This design was run with a modified .lib file in place of the original IHP SG13G2 PDK's. Gate delays, capacitances and power were changed (see the excerpt below), so these are not the results of the original IHP SG13G2. The PDK's .lef, .gds and wire RC files are unchanged.

===== src/rtl/afe_cfg_arbiter.sv =====
// afe_cfg_arbiter: shares the per-AFE configuration port between NUM_REQ
// requesters. Round-robin grant, one transaction in flight, target AFE taken
// from address bits [10:8], and a timeout that releases a hung AFE with an
// error response to the requester.
module afe_cfg_arbiter #(
  parameter int NUM_REQ = 2,
  parameter int NUM_AFE = 4,
  parameter int TIMEOUT = 255
) (
  input  logic                   clk_i,
  input  logic                   rst_ni,
  input  logic [NUM_REQ-1:0]     req_valid_i,
  input  logic [NUM_REQ-1:0]     req_rwn_i,
  input  logic [NUM_REQ*11-1:0]  req_addr_i,
  input  logic [NUM_REQ*32-1:0]  req_wdata_i,
  output logic [NUM_REQ-1:0]     req_ready_o,
  output logic                   req_err_o,
  output logic [31:0]            req_rdata_o,
  output logic [10:0]            cfg_addr_o,
  output logic [31:0]            cfg_wdata_o,
  output logic                   cfg_rwn_o,
  output logic [NUM_AFE-1:0]     cfg_valid_o,
  input  logic [NUM_AFE-1:0]     cfg_ready_i,
  input  logic [NUM_AFE*32-1:0]  cfg_rdata_i,
  output logic                   busy_o
);

  localparam int REQ_W = (NUM_REQ > 1) ? $clog2(NUM_REQ) : 1;
  localparam int CNT_W = $clog2(TIMEOUT + 1);

  typedef enum logic [1:0] {IDLE, BUSY, RESP} state_t;

  state_t               r_state;
  logic [REQ_W-1:0]     r_rr_ptr;
  logic [REQ_W-1:0]     r_grant;
  logic [CNT_W-1:0]     r_cnt;
  logic [NUM_AFE-1:0]   r_cfg_valid;
  logic [10:0]          r_cfg_addr;
  logic [31:0]          r_cfg_wdata;
  logic                 r_cfg_rwn;
  logic [NUM_REQ-1:0]   r_req_ready;
  logic                 r_req_err;
  logic [31:0]          r_req_rdata;

  // Unpacked views of the flat request buses
  logic [10:0]          w_addr_arr  [NUM_REQ];
  logic [31:0]          w_wdata_arr [NUM_REQ];
  logic [NUM_REQ-1:0]   w_hi_mask;
  logic [NUM_REQ-1:0]   w_hi_req;
  logic [NUM_REQ-1:0]   w_pick;
  logic [NUM_REQ-1:0]   w_win_onehot;
  logic [NUM_REQ-1:0]   w_grant_onehot;
  logic                 w_any;
  logic [REQ_W-1:0]     w_win;
  logic [10:0]          w_win_addr;
  logic [31:0]          w_win_wdata;
  logic                 w_win_rwn;
  logic [NUM_AFE-1:0]   w_tgt_onehot;
  logic                 w_tgt_ok;
  logic [31:0]          w_rdata_masked [NUM_AFE];
  logic                 w_sel_ready;
  logic [31:0]          w_sel_rdata;
  logic [REQ_W-1:0]     w_rr_next;

  genvar gi;
  generate
    for (gi = 0; gi < NUM_REQ; gi++) begin : g_req
      assign w_addr_arr[gi]     = req_addr_i[gi*11 +: 11];
      assign w_wdata_arr[gi]    = req_wdata_i[gi*32 +: 32];
      // Requesters at or above the pointer get first pick
      assign w_hi_mask[gi]      = (REQ_W'(gi) >= r_rr_ptr);
      assign w_win_onehot[gi]   = (w_win == REQ_W'(gi));
      assign w_grant_onehot[gi] = (r_grant == REQ_W'(gi));
    end
    for (gi = 0; gi < NUM_AFE; gi++) begin : g_afe
      assign w_tgt_onehot[gi]   = (w_win_addr[10:8] == 3'(gi));
      // Only the AFE currently being driven can contribute read data
      assign w_rdata_masked[gi] = cfg_rdata_i[gi*32 +: 32]
                                & {32{cfg_ready_i[gi] & r_cfg_valid[gi]}};
    end
  endgenerate

  assign w_hi_req = req_valid_i & w_hi_mask;
  assign w_pick   = (|w_hi_req) ? w_hi_req : req_valid_i;
  assign w_any    = |req_valid_i;

  // Lowest set bit of the rotated-priority vector wins
  always_comb begin
    w_win = '0;
    for (int i = NUM_REQ - 1; i >= 0; i--) begin
      if (w_pick[i]) w_win = REQ_W'(i);
    end
  end

  assign w_win_addr  = w_addr_arr[w_win];
  assign w_win_wdata = w_wdata_arr[w_win];
  assign w_win_rwn   = req_rwn_i[w_win];
  assign w_tgt_ok    = (w_win_addr[10:8] < 3'(NUM_AFE));

  // Ready/read data of the selected AFE (r_cfg_valid is one-hot in BUSY)
  assign w_sel_ready = |(cfg_ready_i & r_cfg_valid);
  always_comb begin
    w_sel_rdata = '0;
    for (int i = 0; i < NUM_AFE; i++) begin
      w_sel_rdata = w_sel_rdata | w_rdata_masked[i];
    end
  end

  assign w_rr_next = (r_grant == REQ_W'(NUM_REQ - 1)) ? '0 : r_grant + 1'b1;

  // Arbitration/transaction FSM with registered outputs
  always_ff @(posedge clk_i or negedge rst_ni) begin
    if (!rst_ni) begin
      r_state     <= IDLE;
      r_rr_ptr    <= '0;
      r_grant     <= '0;
      r_cnt       <= '0;
      r_cfg_valid <= '0;
      r_cfg_addr  <= '0;
      r_cfg_wdata <= '0;
      r_cfg_rwn   <= 1'b1;
      r_req_ready <= '0;
      r_req_err   <= 1'b0;
      r_req_rdata <= '0;
    end else begin
      case (r_state)
        IDLE: begin
          r_req_ready <= '0;
          r_req_err   <= 1'b0;
          r_req_rdata <= '0;
          if (w_any) begin
            r_grant     <= w_win;
            r_cfg_addr  <= w_win_addr;
            r_cfg_wdata <= w_win_wdata;
            r_cfg_rwn   <= w_win_rwn;
            r_cnt       <= '0;
            if (w_tgt_ok) begin
              r_state     <= BUSY;
              r_cfg_valid <= w_tgt_onehot;
            end else begin
              // No such AFE: answer with an error without touching the bus
              r_state     <= RESP;
              r_req_ready <= w_win_onehot;
              r_req_err   <= 1'b1;
            end
          end
        end
        BUSY: begin
          if (w_sel_ready) begin
            // Ready beats a timeout expiring in the same cycle
            r_state     <= RESP;
            r_cfg_valid <= '0;
            r_req_ready <= w_grant_onehot;
            r_req_err   <= 1'b0;
            r_req_rdata <= r_cfg_rwn ? w_sel_rdata : 32'h0;
          end else if (r_cnt == CNT_W'(TIMEOUT - 1)) begin
            r_state     <= RESP;
            r_cfg_valid <= '0;
            r_req_ready <= w_grant_onehot;
            r_req_err   <= 1'b1;
            r_req_rdata <= '0;
          end else begin
            r_cnt <= r_cnt + 1'b1;
          end
        end
        RESP: begin
          r_req_ready <= '0;
          r_req_err   <= 1'b0;
          r_req_rdata <= '0;
          r_rr_ptr    <= w_rr_next;
          r_state     <= IDLE;
        end
        default: r_state <= IDLE;
      endcase
    end
  end

  assign req_ready_o = r_req_ready;
  assign req_err_o   = r_req_err;
  assign req_rdata_o = r_req_rdata;
  assign cfg_addr_o  = r_cfg_addr;
  assign cfg_wdata_o = r_cfg_wdata;
  assign cfg_rwn_o   = r_cfg_rwn;
  assign cfg_valid_o = r_cfg_valid;
  assign busy_o      = (r_state != IDLE);

endmodule


===== config.mk =====
export PLATFORM = ihp-sg13g2
export DESIGN_NAME = afe_cfg_arbiter
export DESIGN_NICKNAME = d
export VERILOG_FILES = /design/src/rtl/afe_cfg_arbiter.sv
export SDC_FILE = /design/constraint.sdc
export NUM_CORES = 1
export LEC_CHECK = 0
export ABC_AREA = 1
export BUFFER_PORTS_ARGS = -buffer_cell sg13g2_buf_2
export CORE_UTILIZATION = 46
export CTS_CLUSTER_SIZE = 6
export DETAILED_ROUTE_END_ITERATION = 7
export LIB_FILES = /design/modified/sg13g2_stdcell_typ_1p20V_25C.lib
export PLACE_DENSITY = 0.75
export SLEW_MARGIN = 20
export SYNTH_ARGS = -nofsm -noshare
export SYNTH_HDL_FRONTEND = slang
export SYNTH_SLANG_ARGS = --single-unit

===== constraint.sdc =====
create_clock -name clk_i -period 1.8 [get_ports clk_i]
set_input_delay 0.18 -clock clk_i [delete_from_list [all_inputs] [get_ports clk_i]]
set_output_delay 0.18 -clock clk_i [all_outputs]
set_load 0.005 [all_outputs]

===== ihp-sg13g2_excerpts/config.mk =====
# Excerpt of ihp-sg13g2/config.mk
# A value set with ?= is a default, which the design's own settings replace.
export DONT_USE_CELLS += \
sg13g2_lgcp_1 \
sg13g2_sighold \
sg13g2_slgcp_1 \
sg13g2_dfrbp_2
export IO_PLACER_V ?= Metal2
export IO_PLACER_H ?= Metal3
export MIN_ROUTING_LAYER    ?= Metal2
export MAX_ROUTING_LAYER    ?= Metal5

===== ihp-sg13g2_excerpts/tech.lef =====
# Excerpt of ihp-sg13g2/lef/sg13g2_tech.lef
LAYER Metal2
  TYPE ROUTING ;
  DIRECTION VERTICAL ;
  PITCH 0.48 ;
  WIDTH 0.20 ;
END Metal2
LAYER Metal3
  TYPE ROUTING ;
  DIRECTION HORIZONTAL ;
  PITCH 0.42 ;
  WIDTH 0.20 ;
END Metal3
LAYER Metal4
  TYPE ROUTING ;
  DIRECTION VERTICAL ;
  PITCH 0.48 ;
  WIDTH 0.20 ;
END Metal4
LAYER Metal5
  TYPE ROUTING ;
  DIRECTION HORIZONTAL ;
  PITCH 0.42 ;
  WIDTH 0.20 ;
END Metal5
# Excerpt of ihp-sg13g2/lef/sg13g2_stdcell.lef
SITE CoreSite
  CLASS CORE ;
  SIZE 0.48 BY 3.78 ;
END CoreSite

===== ihp-sg13g2_excerpts/setRC.tcl =====
# Excerpt of ihp-sg13g2/setRC.tcl
# kohm/um and pF/um, for estimates until the routed wires are extracted.
set_layer_rc -layer Metal2 -resistance 2.53519E-03 -capacitance 1.69121E-04
set_layer_rc -layer Metal3 -resistance 1.54329E-03 -capacitance 1.82832E-04
set_layer_rc -layer Metal4 -resistance 6.31424E-04 -capacitance 1.66454E-04
set_layer_rc -layer Metal5 -resistance 6.84051E-04 -capacitance 8.57431E-05
set_wire_rc -signal -resistance 2.07259E-03 -capacitance 1.73072E-04
set_wire_rc -clock -resistance 2.48603E-03 -capacitance 1.44812E-04

===== ihp-sg13g2_excerpts/modified/cells.lib =====
/* modified .lib: these are not the original PDK's values */
/* An excerpt, not the whole library; the values are the modified ones that the flow read. It holds,
   for a selection of cell families, the type with the most instances after synthesis of run 1. Some
   cells of the worst setup path after synthesis of run 1 are included. Some of that path's arcs
   have their delay table, with only the index points near the path's slews and loads. The other
   tables are samples, cut to their first index points. Everything else is left out. */
/* /design/modified/sg13g2_stdcell_typ_1p20V_25C.lib (modified) */
library (sg13g2_stdcell_typ_1p20V_25C) {
  delay_model : table_lookup;
  capacitive_load_unit (1,pf);
  leakage_power_unit : "1pW";
  time_unit : "1ns";
  voltage_unit : "1V";
  input_threshold_pct_fall : 50;
  input_threshold_pct_rise : 50;
  nom_voltage : 1.2;
  output_threshold_pct_fall : 50;
  output_threshold_pct_rise : 50;
  slew_lower_threshold_pct_fall : 20;
  slew_lower_threshold_pct_rise : 20;
  slew_upper_threshold_pct_fall : 80;
  slew_upper_threshold_pct_rise : 80;
  power_lut_template (POWER_7x7ds1) {
    variable_1 : input_transition_time;
    variable_2 : total_output_net_capacitance;
  }
  lu_table_template (TIMING_DELAY_7x7ds1) {
    variable_1 : input_net_transition;
    variable_2 : total_output_net_capacitance;
  }
  power_lut_template (passive_POWER_7x1ds1) {
    variable_1 : input_transition_time;
  }
  cell (sg13g2_a21oi_1) {
    area : 9.072;
    cell_leakage_power : 57.2385;
    pin (Y) {
      direction : "output";
      function : "!((A1*A2)+B1)";
      max_capacitance : 0.3;
      timing () {
        related_pin : "A1";
        timing_sense : negative_unate;
        timing_type : combinational;
        cell_rise (TIMING_DELAY_7x7ds1) {
          index_1 ("0.0186, 0.0966");
          index_2 ("0.001, 0.0234, 0.039");
          values ( \
            "0.045972, 0.175129, 0.263361", \
            "0.0711948, 0.206939, 0.295587" \
          );
        }
      }
    }
    pin (A1) {
      direction : "input";
      capacitance : 0.00355643;
    }
    pin (A2) {
      direction : "input";
      capacitance : 0.0035984;
    }
    pin (B1) {
      direction : "input";
      capacitance : 0.00339638;
    }
  }
  cell (sg13g2_and2_1) {
    area : 9.072;
    cell_leakage_power : 61.9245;
    pin (X) {
      direction : "output";
      function : "(A*B)";
      max_capacitance : 0.3;
      timing () {
        related_pin : "A";
        timing_sense : positive_unate;
        timing_type : combinational;
        cell_rise (TIMING_DELAY_7x7ds1) {
          index_1 ("0.0186, 0.0966");
          index_2 ("0.001, 0.0234, 0.039");
          values ( \
            "0.0497231, 0.101311, 0.134089", \
            "0.0738654, 0.126184, 0.158904" \
          );
        }
      }
    }
    pin (A) {
      direction : "input";
      capacitance : 0.00310192;
    }
    pin (B) {
      direction : "input";
      capacitance : 0.00309407;
    }
  }
  cell (sg13g2_buf_2) {
    area : 9.072;
    cell_leakage_power : 98.0343;
    pin (X) {
      direction : "output";
      function : "A";
      max_capacitance : 0.6;
    }
    pin (A) {
      direction : "input";
      capacitance : 0.00361458;
    }
  }
  cell (sg13g2_buf_4) {
    area : 14.5152;
    pin (X) {
      direction : "output";
      function : "A";
      max_capacitance : 1.2;
      timing () {
        related_pin : "A";
        timing_sense : positive_unate;
        timing_type : combinational;
        cell_rise (TIMING_DELAY_7x7ds1) {
          index_1 ("0.0186, 0.0966, 0.174");
          index_2 ("0.001, 0.0936, 0.156");
          values ( \
            "0.0467694, 0.0966715, 0.125726", \
            "0.0742909, 0.124974, 0.153877", \
            "0.0937655, 0.14608, 0.174872" \
          );
        }
      }
    }
    pin (A) {
      direction : "input";
      capacitance : 0.00510897;
    }
  }
  cell (sg13g2_dfrbpq_1) {
    area : 48.9888;
    cell_leakage_power : 408.413;
    pin (Q) {
      direction : "output";
      function : "IQ";
      max_capacitance : 0.3;
      timing () {
        related_pin : "CLK";
        timing_sense : non_unate;
        timing_type : rising_edge;
        cell_rise (TIMING_DELAY_7x7ds1) {
          index_1 ("0.0186, 0.0966");
          index_2 ("0.001, 0.0234, 0.039");
          values ( \
            "0.121923, 0.172814, 0.2066", \
            "0.151229, 0.202568, 0.236445" \
          );
        }
      }
    }
    pin (CLK) {
      direction : "input";
      capacitance : 0.00337901;
      internal_power () {
        rise_power (passive_POWER_7x1ds1) {
          index_1 ("0.0186, 0.0966");
          values ( \
            "0.0106049, 0.0102341" \
          );
        }
      }
    }
    pin (D) {
      direction : "input";
      capacitance : 0.00173194;
    }
    pin (RESET_B) {
      direction : "input";
      capacitance : 0.00620573;
    }
    ff (IQ,IQN) {
      clear : "RESET_B'";
      clocked_on : "CLK";
      next_state : "D";
    }
  }
  cell (sg13g2_inv_1) {
    area : 5.4432;
    cell_leakage_power : 28.9815;
    pin (Y) {
      direction : "output";
      function : "!(A)";
      max_capacitance : 0.3;
    }
    pin (A) {
      direction : "input";
      capacitance : 0.00367034;
    }
  }
  cell (sg13g2_inv_2) {
    area : 7.2576;
    pin (Y) {
      direction : "output";
      function : "!(A)";
      max_capacitance : 0.6;
      timing () {
        related_pin : "A";
        timing_sense : negative_unate;
        timing_type : combinational;
        cell_fall (TIMING_DELAY_7x7ds1) {
          index_1 ("0.0186, 0.0966");
          index_2 ("0.001, 0.0468, 0.078");
          values ( \
            "0.0159186, 0.0659335, 0.0976635", \
            "0.0314807, 0.107869, 0.142637" \
          );
        }
      }
    }
    pin (A) {
      direction : "input";
      capacitance : 0.00726385;
    }
  }
  cell (sg13g2_nand2_1) {
    area : 7.2576;
    cell_leakage_power : 43.0602;
    pin (Y) {
      direction : "output";
      function : "!(A*B)";
      max_capacitance : 0.3;
      internal_power () {
        related_pin : "B";
        rise_power (POWER_7x7ds1) {
          index_1 ("0.0186, 0.0966");
          index_2 ("0.001, 0.0234, 0.039");
          values ( \
            "0.00201406, 0.00216639, 0.00214091", \
            "0.00185655, 0.00202584, 0.0020312" \
          );
        }
      }
    }
    pin (A) {
      direction : "input";
      capacitance : 0.00346312;
    }
    pin (B) {
      direction : "input";
      capacitance : 0.00357374;
    }
  }
  cell (sg13g2_nand2_2) {
    area : 10.8864;
    pin (Y) {
      direction : "output";
      function : "!(A*B)";
      max_capacitance : 0.6;
      timing () {
        related_pin : "A";
        timing_sense : negative_unate;
        timing_type : combinational;
        cell_rise (TIMING_DELAY_7x7ds1) {
          index_1 ("0.0186, 0.0966");
          index_2 ("0.001, 0.0468, 0.078");
          values ( \
            "0.0114491, 0.0485481, 0.072837", \
            "0.0218243, 0.0724371, 0.0975688" \
          );
        }
      }
    }
    pin (A) {
      direction : "input";
      capacitance : 0.00670994;
    }
    pin (B) {
      direction : "input";
      capacitance : 0.00685576;
    }
  }
  cell (sg13g2_nor2_1) {
    area : 7.2576;
    cell_leakage_power : 74.6312;
    pin (Y) {
      direction : "output";
      function : "!(A+B)";
      max_capacitance : 0.3;
      internal_power () {
        related_pin : "B";
        rise_power (POWER_7x7ds1) {
          index_1 ("0.0186, 0.0966, 0.174");
          index_2 ("0.001, 0.0234");
          values ( \
            "0.00152439, 0.00180951", \
            "0.00146746, 0.00163666", \
            "0.00157262, 0.00162156" \
          );
        }
      }
    }
    pin (A) {
      direction : "input";
      capacitance : 0.00301027;
    }
    pin (B) {
      direction : "input";
      capacitance : 0.00288987;
    }
  }
  cell (sg13g2_nor2_2) {
    area : 10.8864;
    pin (Y) {
      direction : "output";
      function : "!(A+B)";
      max_capacitance : 0.3;
      timing () {
        related_pin : "B";
        timing_sense : negative_unate;
        timing_type : combinational;
        cell_rise (TIMING_DELAY_7x7ds1) {
          index_1 ("0.0186, 0.0966, 0.174");
          index_2 ("0.001, 0.0234");
          values ( \
            "0.0226745, 0.0725016", \
            "0.037657, 0.0972667", \
            "0.0453666, 0.117977" \
          );
        }
      }
    }
    pin (A) {
      direction : "input";
      capacitance : 0.00574529;
    }
    pin (B) {
      direction : "input";
      capacitance : 0.00554828;
    }
  }
  cell (sg13g2_o21ai_1) {
    area : 9.072;
    cell_leakage_power : 108.91;
    pin (Y) {
      direction : "output";
      function : "!((A1+A2)*B1)";
      max_capacitance : 0.3;
      timing () {
        related_pin : "A1";
        timing_sense : negative_unate;
        timing_type : combinational;
        cell_rise (TIMING_DELAY_7x7ds1) {
          index_1 ("0.0186, 0.0966, 0.174");
          index_2 ("0.001, 0.0234");
          values ( \
            "0.0594889, 0.199028", \
            "0.08486, 0.227868", \
            "0.101357, 0.252551" \
          );
        }
      }
    }
    pin (A1) {
      direction : "input";
      capacitance : 0.00431558;
    }
    pin (A2) {
      direction : "input";
      capacitance : 0.00427597;
    }
    pin (B1) {
      direction : "input";
      capacitance : 0.00410833;
    }
  }
}

# results with the modified .lib
* Cells and area after synthesis of run 1, for the excerpt's cell types
** Instances and area
- nand2_1 :: count 367, area 2663.5 sq um
- dfrbpq_1 :: count 95, area 4653.9 sq um
- nor2_1 :: count 58, area 420.9 sq um
- buf_2 :: count 16, area 145.2 sq um
- inv_1 :: count 9, area 49.0 sq um
- nand2_2 :: count 7, area 76.2 sq um
- nor2_2 :: count 7, area 76.2 sq um
- o21ai_1 :: count 7, area 63.5 sq um
- a21oi_1 :: count 6, area 54.4 sq um
- inv_2 :: count 6, area 43.5 sq um
- buf_4 :: count 4, area 58.1 sq um
- and2_1 :: count 1, area 9.1 sq um
- other types (10) :: count 167, area 1789.0 sq um
- total :: count 750, area 10102.6 sq um

* Slew, load and delay along the worst setup path after synthesis of run 1
Ideal clock, no wire load.
** Start of the path
- Path type :: register to register
- Clock arrival at the launching flip-flop :: 0.0000 ns
** Arcs
- dfrbpq_1 :: timing arc CLK->Q, edge in and out rise->rise, input transition 0.0000 ns, output load 0.0267 pF, arc delay 0.1729 ns, arrival at the output 0.1729 ns
- inv_2 :: timing arc A->Y, edge in and out rise->fall, input transition 0.0908 ns, output load 0.0054 pF, arc delay 0.0375 ns, arrival at the output 0.2104 ns
- nor2_2 :: timing arc B->Y, edge in and out fall->rise, input transition 0.0249 ns, output load 0.0053 pF, arc delay 0.0336 ns, arrival at the output 0.2441 ns
- buf_4 :: timing arc A->X, edge in and out rise->rise, input transition 0.0312 ns, output load 0.0374 pF, arc delay 0.0709 ns, arrival at the output 0.3150 ns
- nand2_2 :: timing arc A->Y, edge in and out rise->fall, input transition 0.0357 ns, output load 0.0058 pF, arc delay 0.0243 ns, arrival at the output 0.3392 ns
- nor2_2 :: timing arc A->Y, edge in and out fall->rise, input transition 0.0185 ns, output load 0.0068 pF, arc delay 0.0414 ns, arrival at the output 0.3806 ns
- nand2_2 :: timing arc A->Y, edge in and out rise->fall, input transition 0.0363 ns, output load 0.0206 pF, arc delay 0.0434 ns, arrival at the output 0.4241 ns
- nand2_2 :: timing arc A->Y, edge in and out fall->rise, input transition 0.0416 ns, output load 0.0120 pF, arc delay 0.0244 ns, arrival at the output 0.4485 ns
- buf_8 :: timing arc A->X, edge in and out rise->rise, input transition 0.0236 ns, output load 0.0613 pF, arc delay 0.0540 ns, arrival at the output 0.5025 ns
- buf_8 :: timing arc A->X, edge in and out rise->rise, input transition 0.0288 ns, output load 0.0351 pF, arc delay 0.0490 ns, arrival at the output 0.5515 ns
- nand2_1 :: timing arc A->Y, edge in and out rise->fall, input transition 0.0206 ns, output load 0.0034 pF, arc delay 0.0229 ns, arrival at the output 0.5744 ns
- nand2_1 :: timing arc A->Y, edge in and out fall->rise, input transition 0.0188 ns, output load 0.0017 pF, arc delay 0.0139 ns, arrival at the output 0.5883 ns
** End of the path
- Arrival time :: 0.5883 ns
- Data required time :: 1.7119 ns
- Setup slack :: 1.1236 ns

# results with the modified .lib
==> out/results.ini, run 1 <==
[sta]
drv_fanout = 1
slew_viol_final = 0
max_freq_mhz = 949.8
max_slew_margin = 0.9189
setup_violations = 0
timing.final.crit_period_ns = 1.053
finClkSkew_ns = 0.005207
setup_tns_ns = 0
finalHoldViolCount = 0
rsz0062_at_grt = false
tightest_slew_ns = 0.2034
period_share = 0.5849

[drt]
viasPerCell = 5.233
num_vias = 5793
routed-wl-metal3_mm = 14.56
ant_nets = 0
finalWirelength_mm = 27.40
first_pass_iters = 4
drcViolationCount = 0
wl_metal4_um = 255
wl_per_cell_um = 24.75
metal2_length_mm = 12.52
drt_iter0_markers = 337

[min_path]
min_path_type = in2reg
hold-path-endpoint = cfg_wdata_o[15]
hold_depth = 4
min_from = req_wdata_i[47]

[worst_setup_path]
path_class = reg2reg
cp-start-kind = flip-flop
crit_required_ns = 1.92
timing.rr.start = r_state[0]
critPathCaptureType = flip-flop
rrSetupSlack_ns = 0.75
cp.arrival_ns = 1.18
r2r-end = cfg_wdata_o[14]
critPathMaxFanout = 8
reg2reg_depth = 8

[cells_and_area]
antennaDiodeCount = 0
nets = 1332
area_growth_pct = 34.70
layout_common_cells = 367 x nand2_1, 308 x buf_2, 95 x dfrbpq_1
drive_gt1_frac = 0.3153
seq_area_um2 = 4654
final_common_cell = nand2_1
final_util = 0.6408
fillCellCount = 1164
multi_input_area_um2 = 4774

[global_route]
grt_max_degree = 17
grt.overflow.total = 0
grt_pass1_vias = 6201
grtUsageTotal = 0.1080
grt_pass1_wl_mm = 41.30
antenna_found_initial = 0

[yosys]
synth_area_per_cell_um2 = 13.47
ys_warn_count = 1
syn_inst = 750
syn-cell-area_um2 = 10100
synth-seq-cells = 95
yosysUniqueCellTypes = 22
ys_seq_area_frac = 0.4607
syn-num-nets = 974

[floorplan]
ios = 308
core.rowCount = 38
core_um2 = 21240
nWellTaps = 0
die_area_um2 = 33560
chipWidth_um = 183.2
die_y_um = 183.2
initial_utilization = 0.4757

[power]
seqPwrFrac = 0.488
p_switching_mw = 2.734
p_leak_nw = 335.0
p_sw_frac = 0.3297
p_int_mw = 5.558
power.density_nw_per_um2 = 609.3
clockPowerShare = 0.197
irDropWorstVdd_v = 0.01097
pwr-share-comb = 0.315

[outcome]
violations = fanout limit
status = finished, violations left

[placement]
io_buffers = 307
dp_hpwl_mm = 23.46
gp_congestion = 0.6185

[clock_tree]
cts.path.max_buffers = 2
cts_setup_buffers = 0
holdBufCountCts = 0
cts_tree = done
cts_resized = 0
htreeDepth = 4
clock-sinks = 95
clk_latency_ns = 0.22
clockRootBuffer = buf_8
clk_pin_slew_ns = 0.02
cts_inserted_buffers = 17

[flow_run]
maxCapViolCount = 0

==> worst max path at each step <==
stage | from | end | slack [ns] | depth (start not counted)
after global placement | req_valid_i[0] | cfg_addr_o[2] | 0.76 | 11
after CTS | r_state[0] | cfg_wdata_o[14] | 0.76 | 8
after floorplan | r_state[0] | req_rdata_o[10] | 1.12 | 11
final | r_state[0] | cfg_wdata_o[14] | 0.75 | 8
after global routing | r_state[0] | cfg_wdata_o[14] | 0.65 | 8
after detailed placement | req_valid_i[0] | cfg_wdata_o[28] | 0.72 | 11
==> power by group through the flow <==
stage / registers [mW] / clock network, mW / logic (mW)
3_5_place_dp: 4.05 / 0 / 2.63
4_1_cts: 4.05 / 1.66 / 2.63
6_report: 4.04 / 1.64 / 2.61
5_1_grt: 4.11 / 1.74 / 2.94
2_1_floorplan: 3.98 / 0 / 1.71
3_3_place_gp: 4.04 / 0 / 2.59
==> layer usage <==
metal	track usage	vias up	part of all wire
Metal5	0	-	0.0023
Metal4	0	4	0.0093
Metal3	0.2030	65	0.53
Metal2	0.2302	2575	0.46
Metal1	-	3149	-
==> sequential cells by signal, summed over array words and instances (netlist names), 2 cells and up <==
| name | cells |
|---|---|
| r_cnt | 8 |
| req_ready_o | 2 |
| r_state | 2 |
| req_rdata_o | 32 |
| cfg_addr_o | 11 |
| cfg_wdata_o | 32 |
| cfg_valid_o | 4 |
==> per-stage QoR <==
step	power (mW)	setup WS [ns]	area (um^2)	hold WS, ns	instances
6_report	8.292	0.7471	13610	0.1262	1107
5_1_grt	8.786	0.6531	13610	0.1104	1107
4_1_cts	8.339	0.7601	13610	0.1063	1107
3_5_place_dp	6.679	0.7221	12850	0.1990	1089
3_3_place_gp	6.627	0.7553	12850	0.1967	1089
2_1_floorplan	5.693	1.124	10100	0.1942	750
==> cells by family (layout without fill, tap and decap cells) <==
family          count (synthesis)  in the layout  synth area share
compound gates                 13             13           0.01167
buf+inv                        57            414           0.06681
flops                          95             95            0.4607
simple gates                  585            585            0.4608
==> synthesized netlist by cell type, drive strengths merged <==
| master | instances | share of area |
|---|---|---|
| a21oi | 6 | 0.0054 |
| and2 | 1 | 0.00090 |
| buf | 40 | 0.055 |
| dfrbpq | 95 | 0.46 |
| inv | 17 | 0.011 |
| nand2 | 374 | 0.27 |
| nand2b | 14 | 0.014 |
| nand3 | 50 | 0.045 |
| nand3b | 7 | 0.0088 |
| nand4 | 32 | 0.034 |
| nor2 | 65 | 0.049 |
| nor2b | 41 | 0.037 |
| nor3 | 1 | 0.00090 |
| o21ai | 7 | 0.0063 |
==> worst max-delay path: stages (launching register included) <==
cell and delay [ns]:
dfrbpq_1 0.18, nor2_2 0.09, inv_2 0.05, nor2_2 0.13, buf_1 0.14, buf_1 0.13
buf_1 0.13, nand3_1 0.06, nor2b_1 0.05
==> layout make-up <==
class                      count  share of cell area
multi-input combinational    598              0.3508
clock buffer                  18             0.05573
inverter                      17            0.008400
timing repair buffer         379              0.2431
sequential                    95              0.3420
Power figures use the tool's default switching activity.
==> inputs of run 2 (changes only) <==
- ABC_AREA: 1 -> 0
- PLACE_DENSITY: 0.75 -> 0.77
- clock period: 1.8 -> 1 ns (I/O delays scaled with it)
# results with the modified .lib
==> run 2 against run 1 <==
  * The flow still finishes with violations (fanout limit)
  * Count of clock-buffer cells in the layout did not move
  * Clock skew rose by 0.0031 ns
  * Hold slack got worse by 0.069 ns
  * Global-route usage rose by 0.34 points
  * Maximum frequency rose by 11%
  * First-iteration DRC count fell by 25%
  * Largest cell class is now flip-flops and latches
  * Largest power group unchanged
  * Highest routed layer unchanged
==> out/results.ini, run 2 <==
[worst_setup_path]
r2r-end = req_rdata_o[30]
cpMaxStageDelayCell = dfrbpq_1
slowest_delay_ns = 0.14
worstPathCellList = buf_1 -> and2_2 -> buf_4 -> buf_1 -> a22oi_1 -> a21oi_1 -> a21o_1
critPathMaxFanout = 8
worst_path_most_repeated_cell = buf_1
cp-start-kind = flip-flop
critPathCaptureType = flip-flop
cp.arrival_ns = 1.08
rrSetupSlack_ns = 0.05
crit_required_ns = 1.13
timing.rr.start = cfg_valid_o[2]
path_class = reg2reg
reg2reg_depth = 7

[drt]
wl_metal4_um = 883
finalWirelength_mm = 26.25
metal2_length_mm = 12.41
route.top_layer_used = Metal5
wl_per_cell_um = 31.22
first_pass_iters = 4
routed-wl-metal3_mm = 12.92
ant_nets = 0
drt_iter0_markers = 252
drcViolationCount = 0
viasPerCell = 6.013
num_vias = 5057

[placement]
io_buffers = 307
placed_area_um2 = 12240
dp_hpwl_mm = 22.58
gp_congestion = 0.5972

[min_path]
hold-path-endpoint = cfg_wdata_o[6]
min_path_type = in2reg
min_from = req_wdata_i[6]
hold_depth = 3

[power]
p_leak_nw = 282.6
irDropWorstVdd_v = 0.02849
power.density_nw_per_um2 = 1108

[global_route]
antenna_found_initial = 0
grtUsageTotal = 0.1113
grt.overflow.total = 0
grt_max_degree = 17
grt_pass1_vias = 5415
grt_pass1_wl_mm = 38.79

[clock_tree]
clk_pin_slew_ns = 0.02
clockRootBuffer = buf_8
htreeDepth = 4
cts.path.max_buffers = 2
cts_tree = done
clock-sinks = 95
clk_latency_ns = 0.22
cts_inserted_buffers = 17

[floorplan]
initial_utilization = 0.4771
nWellTaps = 0
ios = 308
core.rowCount = 36
core_um2 = 19070
chipWidth_um = 175.6
die_y_um = 175.6
die_area_um2 = 30850

[sta]
drv_fanout = 1
setup_violations = 0
slew_viol_final = 0
max_slew_margin = 0.9065
timing.final.crit_period_ns = 0.9509
period_share = 0.9509
max_freq_mhz = 1052
finalHoldViolCount = 0
finClkSkew_ns = 0.008325
tightest_slew_ns = 0.2345
whs_ns = 0.05733

[outcome]
status = finished, violations left
violations = fanout limit

[cells_and_area]
area_growth_pct = 43.57
antennaDiodeCount = 0
final_area_um2 = 13060
nets = 1066
drive_gt1_frac = 0.4269
layout_common_cells = 322 x buf_2, 94 x dfrbpq_1, 87 x mux2_1
final_common_cell = buf_2

[yosys]
syn-cell-area_um2 = 9099
synth_area_leaders = dfrbpq_1 51%, mux2_1 17%, a22oi_1 8.0%, a21o_1 4.7%, a21oi_1 4.4%
ys_warn_count = 1
yosysMostFrequentCell = dfrbpq_1
yosysUniqueCellTypes = 29
yosys_most_used_dff = dfrbpq_1
yosysTopAreaCell = dfrbpq_1
synth_common_cells = 95 x dfrbpq_1, 87 x mux2_1, 67 x a22oi_1, 44 x a21oi_1, 34 x a21o_1
ys_seq_area_frac = 0.5116
synth_area_per_cell_um2 = 19.65
synth-seq-cells = 95
synth_top_area_frac = 0.5116
syn-num-nets = 687
syn_inst = 463

[flow_run]
maxCapViolCount = 0

==> run 2: how the worst max path moves through the flow <==
stage	cells past startpoint	from	endpoint	slack, ns
3_3_place_gp	7	cfg_ready_i[3]	req_rdata_o[26]	0.01
6_report	7	cfg_valid_o[2]	req_rdata_o[30]	0.05
5_1_grt	7	r_cnt[7]	req_rdata_o[8]	-0.008
3_5_place_dp	7	cfg_ready_i[3]	req_rdata_o[9]	-0.02
4_1_cts	7	cfg_valid_o[2]	req_rdata_o[30]	0.001
2_1_floorplan	8	r_cnt[4]	req_rdata_o[24]	0.09
==> run 2: through the flow <==
step / utilization / power [mW] / std cells / worst slack (ns) / setup TNS, ns
global route: 0.6849 / 15.19 / 841 / -0.007974 / -0.01317
floorplan: - / 9.619 / 463 / 0.08974 / 0
CTS: 0.6823 / 14.48 / 838 / 0.001314 / 0
detailed placement: 0.6419 / 11.49 / 819 / -0.02167 / -0.1637
global placement: 0.6412 / 11.32 / 817 / 0.01292 / 0
finish: 0.6849 / 14.47 / 841 / 0.04908 / 0
==> run 2: layer usage <==
| layer | track usage | vias up |
|---|---|---|
| Metal1 | - | 2559 |
| Metal2 | 0.2596 | 2343 |
| Metal3 | 0.1899 | 153 |
| Metal4 | 0.002932 | 2 |
| Metal5 | 0 | - |
==> run 2: timing repair <==
item	in CTS	in global routing
setup endpoints to repair	14	41
setup buffers	1	3
endpoints found under the hold margin	0	0
gates resized for setup	2	5
hold buffers	0	0
pin swaps	1	4
==> run 2: cell type report <==
type | instances | area [um^2]
clock buffer | 18 | 758.4
fill | 899 | 6009
multi-input combinational | 322 | 3979
inverter | 6 | 32.66
timing repair buffer | 400 | 3638
sequential | 95 | 4656
==> run 2: critical path, delay by kind of cell (launching register included) <==
family / cells / cell delay [ns]
flip-flops: 1 / 0.14
buffers and inverters: 3 / 0.27
AO/OA/AOI/OAI: 3 / 0.31
AND/OR/NAND/NOR: 1 / 0.14
==> run 2: logic make-up after synthesis <==
group                  count (synthesis)  share of synthesized area
AO/OA/AOI/OAI                        174                     0.2026
flip-flops                            95                     0.5116
multiplexers                          88                     0.1757
AND/OR/NAND/NOR                       60                    0.05844
buffers and inverters                 46                    0.05166
==> run 2: power by group <==
| group | switching [mW] | internal [mW] | total (mW) |
|---|---|---|---|
| logic | 2.40 | 1.82 | 4.22 |
| clock network | 1.34 | 1.61 | 2.95 |
| registers | 0.556 | 6.75 | 7.31 |
| total | 4.29 | 10.2 | 14.5 |
